**src/rtl/axis_beam_sync_if.sv**
```systemverilog
// AXI-Stream handshake bundle between the beam sync controller, its upstream
// per-stream sources and the downstream summed output.
interface axis_beam_sync_if #(
  parameter int unsigned NUM_STREAMS = 8
);

  logic [NUM_STREAMS-1:0] s_tvalid;
  logic [NUM_STREAMS-1:0] s_tlast;
  logic [NUM_STREAMS-1:0] s_tready;
  logic                   m_tready;

  // Stimulus / upstream side
  modport master (
    output s_tvalid,
    output s_tlast,
    output m_tready,
    input  s_tready
  );

  // Controller side
  modport slave (
    input  s_tvalid,
    input  s_tlast,
    input  m_tready,
    output s_tready
  );

endinterface

```
**src/rtl/axis_beam_sync_ctrl.sv**
```systemverilog
// Beam-sum sequencer: aligns NUM_STREAMS AXI-Stream inputs, consumes them in
// lockstep while the adder sums, drains after a tlast misalignment and falls
// back to channel00 bypass when alignment times out.
// Optional macro BEAM_SYNC_STATS_EN adds the completed-frame counter frame_cnt.
module axis_beam_sync_ctrl #(
  parameter int unsigned NUM_STREAMS = 8,
  parameter int unsigned FRAME_LEN   = 256,
  parameter int unsigned TIMEOUT     = 1024
) (
  input  logic                 clock,
  input  logic                 resetn,
  input  logic                 enable,
  input  logic                 clear_err,
  axis_beam_sync_if.slave      bus,
  output logic                 sum_en,
  output logic                 bypass,
  output logic [2:0]           state,
  output logic [15:0]          beat_cnt,
  output logic                 misalign_err,
  output logic [31:0]          frame_cnt
);

  localparam int unsigned WAIT_W = (TIMEOUT > 2) ? $clog2(TIMEOUT) : 1;
  localparam logic [15:0]       LAST_BEAT = 16'(FRAME_LEN - 1);
  localparam logic [WAIT_W-1:0] WAIT_LAST = WAIT_W'(TIMEOUT - 1);

  typedef enum logic [2:0] {
    IDLE   = 3'd0,
    ALIGN  = 3'd1,
    SUM    = 3'd2,
    DRAIN  = 3'd3,
    BYPASS = 3'd4
  } state_t;

  state_t                 state_q, state_d;
  logic [WAIT_W-1:0]      wait_q, wait_d;
  logic [15:0]            beat_cnt_q, beat_cnt_d;
  logic [NUM_STREAMS-1:0] drain_mask_q, drain_mask_d;
  logic                   misalign_q, misalign_d;
  logic                   bypass_q, bypass_d;

  logic                   all_valid_c;
  logic                   all_last_c;
  logic                   any_last_c;
  logic                   at_last_beat_c;
  logic                   misalign_now_c;
  logic [NUM_STREAMS-1:0] s_tready_c;
  logic [NUM_STREAMS-1:0] drain_next_c;

  assign all_valid_c    = &bus.s_tvalid;
  assign all_last_c     = &bus.s_tlast;
  assign any_last_c     = |bus.s_tlast;
  assign at_last_beat_c = (beat_cnt_q == LAST_BEAT);

  // Summed-beat handshake; gated by reset so nothing is consumed while held in reset
  assign sum_en = resetn & (state_q == SUM) & bus.m_tready & all_valid_c;

  // Partial tlast, or a full tlast before the final beat, breaks frame alignment
  assign misalign_now_c = sum_en &
                          ((any_last_c & ~all_last_c) | (all_last_c & ~at_last_beat_c));

  // Streams whose tlast has been seen, including any accepted this cycle
  assign drain_next_c = drain_mask_q | (s_tready_c & bus.s_tvalid & bus.s_tlast);

  // Per-stream tready: lockstep in SUM, per-stream in DRAIN, follow downstream in BYPASS
  always_comb begin
    s_tready_c = '0;
    if (resetn) begin
      unique case (state_q)
        SUM:     s_tready_c = {NUM_STREAMS{bus.m_tready & all_valid_c}};
        DRAIN:   s_tready_c = ~drain_mask_q;
        BYPASS:  s_tready_c = {NUM_STREAMS{bus.m_tready}};
        default: s_tready_c = '0;
      endcase
    end
  end

  assign bus.s_tready = s_tready_c;

  // Next-state, counters, drain mask and sticky error
  always_comb begin
    state_d      = state_q;
    wait_d       = wait_q;
    beat_cnt_d   = beat_cnt_q;
    drain_mask_d = drain_mask_q;
    misalign_d   = clear_err ? 1'b0 : misalign_q;

    unique case (state_q)
      IDLE: begin
        wait_d       = '0;
        beat_cnt_d   = '0;
        drain_mask_d = '0;
        if (enable) begin
          state_d = ALIGN;
        end
      end

      ALIGN: begin
        if (!enable) begin
          state_d = IDLE;
          wait_d  = '0;
        end else if (all_valid_c) begin
          state_d    = SUM;
          beat_cnt_d = '0;
          wait_d     = '0;
        end else if (wait_q == WAIT_LAST) begin
          state_d = BYPASS;
          wait_d  = '0;
        end else begin
          wait_d = wait_q + WAIT_W'(1);
        end
      end

      SUM: begin
        if (sum_en) begin
          beat_cnt_d = at_last_beat_c ? 16'd0 : beat_cnt_q + 16'd1;
          if (misalign_now_c) begin
            state_d      = DRAIN;
            drain_mask_d = bus.s_tlast;
          end else if (at_last_beat_c && !enable) begin
            state_d = IDLE;
          end
        end
      end

      DRAIN: begin
        drain_mask_d = drain_next_c;
        if (&drain_next_c) begin
          state_d      = ALIGN;
          drain_mask_d = '0;
          wait_d       = '0;
        end
      end

      BYPASS: begin
        wait_d = '0;
        if (!enable) begin
          state_d = IDLE;
        end else if (bus.m_tready && all_valid_c && all_last_c) begin
          state_d = ALIGN;
        end
      end

      default: begin
        state_d = IDLE;
      end
    endcase

    // A new error wins over a simultaneous clear
    if (misalign_now_c) begin
      misalign_d = 1'b1;
    end
  end

  assign bypass_d = (state_d == BYPASS);

  // State and status registers, synchronous active-low reset
  always_ff @(posedge clock) begin
    if (!resetn) begin
      state_q      <= IDLE;
      wait_q       <= '0;
      beat_cnt_q   <= '0;
      drain_mask_q <= '0;
      misalign_q   <= 1'b0;
      bypass_q     <= 1'b0;
    end else begin
      state_q      <= state_d;
      wait_q       <= wait_d;
      beat_cnt_q   <= beat_cnt_d;
      drain_mask_q <= drain_mask_d;
      misalign_q   <= misalign_d;
      bypass_q     <= bypass_d;
    end
  end

  assign state        = state_q;
  assign beat_cnt     = beat_cnt_q;
  assign misalign_err = misalign_q;
  assign bypass       = bypass_q;

`ifdef BEAM_SYNC_STATS_EN
  logic        frame_end_c;
  logic [31:0] frame_cnt_q, frame_cnt_d;

  assign frame_end_c = sum_en & at_last_beat_c & ~misalign_now_c;

  // Completed summed frames, free-running wrap at 2^32
  always_comb begin
    frame_cnt_d = frame_cnt_q;
    if (frame_end_c) begin
      frame_cnt_d = frame_cnt_q + 32'd1;
    end
  end

  // Frame counter register
  always_ff @(posedge clock) begin
    if (!resetn) begin
      frame_cnt_q <= '0;
    end else begin
      frame_cnt_q <= frame_cnt_d;
    end
  end

  assign frame_cnt = frame_cnt_q;
`else
  assign frame_cnt = '0;
`endif

endmodule
```
**src/flat_wrapper.sv**
```systemverilog
// flat-port wrapper written by rule: the top's interface ports become plain ports
module axis_beam_sync_ctrl_flat 
#(
  parameter int unsigned NUM_STREAMS = 8,
  parameter int unsigned FRAME_LEN   = 256,
  parameter int unsigned TIMEOUT     = 1024
)
  (clock, resetn, enable, clear_err, sum_en, bypass, state, beat_cnt, misalign_err, frame_cnt, bus_s_tvalid, bus_s_tlast, bus_m_tready, bus_s_tready);
  axis_beam_sync_if #(.NUM_STREAMS(NUM_STREAMS)) bus_i ();
  input  logic clock;
  input  logic resetn;
  input  logic enable;
  input  logic clear_err;
  output logic sum_en;
  output logic bypass;
  output logic [2:0] state;
  output logic [15:0] beat_cnt;
  output logic misalign_err;
  output logic [31:0] frame_cnt;
  input wire logic [$bits(bus_i.s_tvalid)-1:0] bus_s_tvalid;
  input wire logic [$bits(bus_i.s_tlast)-1:0] bus_s_tlast;
  input wire logic [$bits(bus_i.m_tready)-1:0] bus_m_tready;
  output wire logic [$bits(bus_i.s_tready)-1:0] bus_s_tready;
  assign bus_i.s_tvalid = bus_s_tvalid;
  assign bus_i.s_tlast = bus_s_tlast;
  assign bus_i.m_tready = bus_m_tready;
  assign bus_s_tready = bus_i.s_tready;
  axis_beam_sync_ctrl #(.NUM_STREAMS(NUM_STREAMS), .FRAME_LEN(FRAME_LEN), .TIMEOUT(TIMEOUT)) u_core (.clock(clock), .resetn(resetn), .enable(enable), .clear_err(clear_err), .bus(bus_i), .sum_en(sum_en), .bypass(bypass), .state(state), .beat_cnt(beat_cnt), .misalign_err(misalign_err), .frame_cnt(frame_cnt));
endmodule
```
**config.mk**
```make
export PLATFORM = asap7
export DESIGN_NAME = axis_beam_sync_ctrl_flat
export DESIGN_NICKNAME = d
export VERILOG_FILES = /design/src/rtl/axis_beam_sync_if.sv /design/src/rtl/axis_beam_sync_ctrl.sv /design/src/flat_wrapper.sv
export SDC_FILE = /design/constraint.sdc
export NUM_CORES = 1
export LEC_CHECK = 0
export BUFFER_PORTS_ARGS = -buffer_cell BUFx3_ASAP7_75t_R
export CAP_MARGIN = 20
export CORE_ASPECT_RATIO = 1.25
export CORE_MARGIN = 2
export CORE_UTILIZATION = 55
export CORNER = TC
export DETAILED_ROUTE_END_ITERATION = 6
export HOLD_SLACK_MARGIN = 2.0
export MAX_ROUTING_LAYER = M5
export PLACE_DENSITY_LB_ADDON = 0.12
export SLEW_MARGIN = 10
export SYNTH_ARGS = -nofsm -noshare
export SYNTH_HDL_FRONTEND = slang
export SYNTH_SLANG_ARGS = --single-unit
```
**constraint.sdc**
```tcl
# times in ps, capacitances in fF
create_clock -name clock -period 535 [get_ports clock]
set_input_delay 0 -clock clock [delete_from_list [all_inputs] [get_ports clock]]
set_output_delay 0 -clock clock [all_outputs]
set_load 1 [all_outputs]
```
# --- After elaboration in Yosys (flattened, before gate mapping) ---
# Cells that the tools add are included.
word_totals:
  register_bits: 39
  inputBits: 21
  output_inout_bits: 62
  elab_cells: 80
classes:
  add_sub_neg: 2
  n_eq_ne: 12
  n_mux: 29
  n_bitwise: 14
  n_reduce_logical: 17
ops:
  columns: ["cell", "n"]
  rows:
  - ["2-to-1 mux 16 bit", 4]
  - ["case mux 16 bit (3 select lines)", 1]
  - ["case mux 8 bit (3 select lines)", 2]
  - ["2-to-1 mux 10 bit", 4]
  - ["2-to-1 mux 8 bit", 4]
  - ["2-to-1 mux 3 bit", 10]
  - ["case mux 10 bit (3 select lines)", 1]
  - ["AND reduction 8 bit", 3]
  - ["adder 16 x 1 -> 16 bit (second input constant)", 1]
  - ["bitwise AND 8 bit", 2]
  - ["equality test 16 x 8 -> 1 bit (second input constant)", 1]
  - ["case mux 3 bit (5 select lines)", 1]
  - ["adder 10 x 1 -> 10 bit (second input constant)", 1]
  - ["equality test 10 bit (second input constant)", 1]
  - ["nonzero test 3 bit", 3]
  - ["inequality test 2 x 1 -> 1 bit (second input constant)", 4]
  - ["NOT 8 bit", 1]
  - ["bitwise OR 8 bit", 1]
  - ["OR reduction 8 bit", 1]
  - ["bitwise AND 1 bit", 7]
  - ["equality test 3 x 2 -> 1 bit (second input constant)", 2]
  - ["equality test 3 bit (second input constant)", 2]
  - ["AND reduction 4 bit", 1]
  - ["equality test 3 x 1 -> 1 bit (second input constant)", 1]
  - ["other kinds (11)", 15]

# --- Logic depth before layout (Yosys ltp) ---
depth:
  depth_word: 11
  ltp_mapped: 11
  mapped_depth_nobuf: 8

# --- Worst setup path after synthesis ---
# No wires, ideal clock.
synth_path:
  kind: "register to register"
  from: "register u_core.state_q[1], in the netlist u_core.state[1]"
  to: "register u_core.beat_cnt_q[15], in the netlist u_core.beat_cnt[15]"
  setup_ps: 17.3
  arrival_ps: 335.4
  t_required_ps: 517.7
  slack_ps: 182.3
  stages_incl_launch_ff: 9
  path_buffers: 0
  period_less_slack_ps: 352.7
  cell_sequence: "DFFHQNx1 > INVx2 > AND5x2 > OAI22x1 > OR5x1 > OR4x1 > NOR2x1 > XNOR2x2 > AND2x2"
synth_between:
  elab_chain_len: 6
  elab_cells_between_ends: 12
  classes_between: "5 x eq/ne; 1 x mux; 3 x bitwise; 3 x reduce/logical"
synth_lines:
  columns: ["item", "line", "rtl"]
  rows:
  - ["start, declared", "axis_beam_sync_ctrl.sv:35", "state_t state_q, state_d;"]
  - ["start signal, assigned", "axis_beam_sync_ctrl.sv:167", "state_q <= state_d;"]
  - ["equality test 3 x 2 -> 1 bit", "axis_beam_sync_ctrl.sv:56, axis_beam_sync_ctrl.sv:88", null]
  - ["bitwise AND 1 bit (3 in series)", "axis_beam_sync_ctrl.sv:56", "assign sum_en = resetn & (state_q == SUM) & bus.m_tready & all_valid_c;"]
  - ["inequality test 2 x 1 -> 1 bit (no line)", null, null]
  - ["AND reduction 4 bit (no line)", null, null]
  - ["end signal, assigned", "axis_beam_sync_ctrl.sv:169", "beat_cnt_q <= beat_cnt_d;"]
  - ["end, declared", "axis_beam_sync_ctrl.sv:37", "logic [15:0] beat_cnt_q, beat_cnt_d;"]
# Several ways; a longest one is shown, not always the timed one.
# A chain may end at the register's enable or synchronous reset.

# --- Worst setup path in the final report ---
layout_path:
  from: "register u_core.state_q[2], in the netlist u_core.state[2]"
  to: "register u_core.drain_mask_q[2]"
layout_between:
  elab_chain_len: 9
  elab_cells_between_ends: 20
  classes_between: "5 x eq/ne; 4 x mux; 7 x bitwise; 4 x reduce/logical"
layout_lines:
  columns: ["item", "line", "rtl"]
  rows:
  - ["equality test 3 bit (tied with other cells)", "axis_beam_sync_ctrl.sv:69", "unique case (state_q)"]
  - ["case mux 8 bit (3 select lines)", "axis_beam_sync_ctrl.sv:69", null]
  - ["2-to-1 mux 8 bit", "axis_beam_sync_ctrl.sv:68", "if (resetn) begin"]
  - ["bitwise AND 8 bit (2 in series)", "axis_beam_sync_ctrl.sv:63", "assign drain_next_c = drain_mask_q | (s_tready_c & bus.s_tvalid & bus.s_tlast);"]
  - ["bitwise OR 8 bit", "axis_beam_sync_ctrl.sv:63", null]
  - ["AND reduction 8 bit", "axis_beam_sync_ctrl.sv:128", "if (&drain_next_c) begin"]
  - ["2-to-1 mux 8 bit", "axis_beam_sync_ctrl.sv:128", null]
  - ["case mux 8 bit (3 select lines)", "axis_beam_sync_ctrl.sv:88", "unique case (state_q)"]
  - ["end signal, assigned", "axis_beam_sync_ctrl.sv:170", "drain_mask_q <= drain_mask_d;"]
  - ["end, declared", "axis_beam_sync_ctrl.sv:38", "logic [NUM_STREAMS-1:0] drain_mask_q, drain_mask_d;"]
# Several ways; a longest one is shown, not always the timed one.

==> impl_summary.txt <==
----------------------------------------------------
[Status]
  Status ... complete, no violations

[Clocking]
  Root Driver ... BUFx2
  Clock tree from TritonCTS ... done
  Clock Path Buffers ... 2
  # H-tree levels ... 2
  Clock latency on the worst-skew pair ... approximately 54 ps
  Sink count of the clock tree ... 38
  Clock-pin slew on the worst setup and hold paths ... 35 ps
  Post_cts resized ... 0
  Total clock buffers created by CTS ... 5

[Pwr]
  Switching part of the total power ... 26.5%
  Cell-internal power ... 120 uW
  Combinational group share of total power ... 16.1%
  Switching power summed over all nets ... about 43 uW
  Reg power frac ... 52.9%
  Clk network pwr share ... 31.0%
  Leakage Power ... 43.6 nW
  VDD IR max ... 1.13 mV
  Power density cells ... 3720 mW/mm^2

[Routing]
  Overall via count from detail_route ... 3,042
  Drt wl/cell ... roughly 1.9 um
  Detailed-router iteration count before antenna repair ... 4
  Remaining antenna violation count after routing ... 0
  Starting DRT DRC Count ... 101
  Vias per inst ... roughly 6.6
  # DRC ... 0
  Routed Wire Length ... around 860 um

[Synthesis]
  Synth warn ... 1
  Most used flip-flop cell after synthesis ... DFFHQNx1
  Async S/R FF share, synth ... 0%
  Flops & latches, synth ... 38
  Number of distinct standard cells referenced by the synthesized netlist ... 32
  Average cell area after synthesis ... 0.113 um^2
  Proportion of synthesized chip area in sequential cells ... 29.8%
  Gate count of the mapped netlist ... between 300 and 400
  Synthesized area ... between 30 and 40 um^2

[Timing]
  Normalized max-slew margin ... 56.9%
  Unrepaired setup endpoints after global routing ... false
  Skew final ... 4.93 ps
  Final setup TNS ... 0 ps
  Final Cycle Share ... roughly four fifths
  Maximum achievable frequency ... 2370 MHz
  Number of max-slew violations in the final report ... 0
  Count of final hold-check violations ... 0
  Measured slew at the worst slew-check pin ... approximately 140 ps
  Final setup violation count ... 0
  Time the worst path needs with I/O delays and setup ... 423 ps

[Place]
  Post-detailed-placement half-perimeter wirelength ... 654 um
  Placer's final routability congestion estimate ... 0.579
  Input/output buffers ... 50

[Setup path]
  Critical Path Slowest Stage Cell ... DFFHQNx1
  Kind of launch point of the worst setup path ... flip-flop
  Buffer and inverter count on the worst path ... 2
  Critical path data arrival time ... 466 ps
  Gate family responsible for the most delay along the worst path ... compound AO/OA/AOI/OAI gates
  Endpoint kind of the worst setup timing path ... flip-flop
  Max FO, Critical Path ... 17
  Cell breakdown of the critical path ... INVx1 > AND3x1 > AO21x1 > AO221x1 > AND4x1 > AOI21x1 > AO221x1 > AND3x1 > BUFx2
  Worst Path Class, Setup ... flip-flop to flip-flop
  Required time of the critical path ... 578 ps
  Worst stage delay on the critical path ... between 90 and 100 ps

[Layout]
  Fraction of layout cells with a size suffix above 1 ... 34.8%
  Area growth from synthesis to final layout ... 18.0%
  Layout net count ... 416
  Final core utilization ... 67.6%
  Diodes inserted ... 0

[GRT]
  Wire length of the first global-routing pass ... about 1400 um
  Via count of the first global-routing pass ... 2,971
  Largest net degree at the start of global routing ... 46
  Final global-route overflow total ... 0
  Total track usage ... 9.10%

[Die]
  Die Span Y ... 13.2 um
  Die Outline Area ... 150 um^2
  Starting Density ... between 50 and 60%
  Die boundary width ... 11.4 um
  Count of pins on the block boundary ... 83
  Floorplan Core Area ... 65.0 um^2
  Number of rows created at floorplan ... 33

[Worst hold path]
  Worst hold path type ... input pin to flip-flop

[Flow run]
  Max Cap Viol ... 0

----------------------------------------------------
[final timing paths]
path                          from                      to  slack [ps]  cells after the start
setup / recovery   u_core.state[2]  u_core.drain_mask_q[2]         112                      9
hold / removal              resetn        u_core.wait_q[6]          15                      3
hold reg to reg   u_core.wait_q[6]        u_core.wait_q[6]          67                      2
setup reg to reg   u_core.state[2]  u_core.drain_mask_q[2]         112                      9
[cells in the final DEF, fill, tap and decap left out, drive strengths merged, types with 8 or more instances in the layout]
| cell type | count |
|---|---|
| OAI21 | 8 |
| AND3 | 34 |
| INV | 43 |
| AND2 | 15 |
| BUF | 84 |
| AO21 | 23 |
| DFFHQN | 38 |
| TIELO | 32 |
| AO221 | 12 |
| OA21 | 19 |
| OR3 | 17 |
| NAND2 | 14 |
| AND4 | 11 |
[layer usage]
metal	vias up	wire length, um	global-route usage, %
M1	1227	-	-
M2	1555	307	14.5
M3	205	401	13.5
M4	55	96	3.29
M5	0	54	2.93
M6	0	0	-
M7	-	0	-
[synthesized netlist by cell type (all sizes together), types with 6 or more instances]
| cell type | n | area (um^2) |
|---|---|---|
| AND2 | 15 | 1.43 |
| AND3 | 34 | 2.99 |
| AND4 | 11 | 1.12 |
| AND5 | 6 | 1.05 |
| AO21 | 23 | 2.01 |
| AO221 | 12 | 1.75 |
| BUF | 47 | 3.60 |
| DFFHQN | 38 | 11.1 |
| INV | 43 | 1.92 |
| NAND2 | 14 | 1.22 |
| OA21 | 19 | 1.94 |
| OAI21 | 8 | 0.933 |
| OR2 | 6 | 0.525 |
| OR3 | 17 | 1.49 |
| OR5 | 6 | 0.700 |
[through the flow]
step / hold WS (ps) / power (mW) / instances / area (um^2) / setup WS (ps)
2_1_floorplan: 16.4 / 0.111 / 359 / 38.5 / 182
3_3_place_gp: 32.3 / 0.113 / 428 / 41.2 / 136
3_5_place_dp: 32.3 / 0.113 / 428 / 41.2 / 132
4_1_cts: 2.16 / 0.163 / 461 / 43.8 / 118
5_1_grt: 13.6 / 0.168 / 462 / 43.9 / 97.4
6_report: 15.4 / 0.163 / 462 / 43.9 / 112
[repair_timing]
action                     4_1_cts  5_1_grt
hold endpoints to repair        15        1
hold buffers                    25        1
setup endpoints to repair        0        0
setup buffers                    0        0
[worst reg2reg max path, stage delays in order (launching register included)]
cell	delay (ps)
DFFHQNx1	94
INVx1	32
AND3x1	49
AO21x1	38
AO221x1	34
AND4x1	22
AOI21x1	55
AO221x1	43
AND3x1	26
BUFx2	19
[cell families (layout without fill, tap and decap cells)]
family	Yosys count	after routing	synth area share (%)
buffers and inverters	90	127	14.9
and+or+nand+nor	119	119	31.0
other	1	32	0.118
xor gates and xnor gates	5	5	2.16
DFF	38	38	29.8
AOI/OAI and AO/OA	75	75	22.0
[final cells by class]
cell class | count | area (um^2)
Clock buffer | 8 | 0.758
Fill cell | 401 | 21.1
Inverter | 43 | 1.92
Multi-Input combinational cell | 199 | 20.5
Sequential cell | 38 | 11.1
Tap cell | 66 | 1.92
Tie cell | 32 | 1.40
Timing Repair Buffer | 76 | 6.27
[power by group through the flow]
stage	Combinational [mW]	Clock, mW	Sequential [mW]
floorplan	0.0214	0	0.0896
global route	0.0279	0.0536	0.0864
finish	0.0263	0.0507	0.0863
CTS	0.0257	0.0510	0.0863
global placement	0.0228	0	0.0901
detailed placement	0.0229	0	0.0901
[registers in the layout, indices dropped and copies added (netlist names)]
register,flops
u_core.beat_cnt,16
u_core.wait_q,10
u_core.drain_mask_q,8
u_core.state,3
u_core.misalign_err,1
Power figures use the tool's default switching activity.
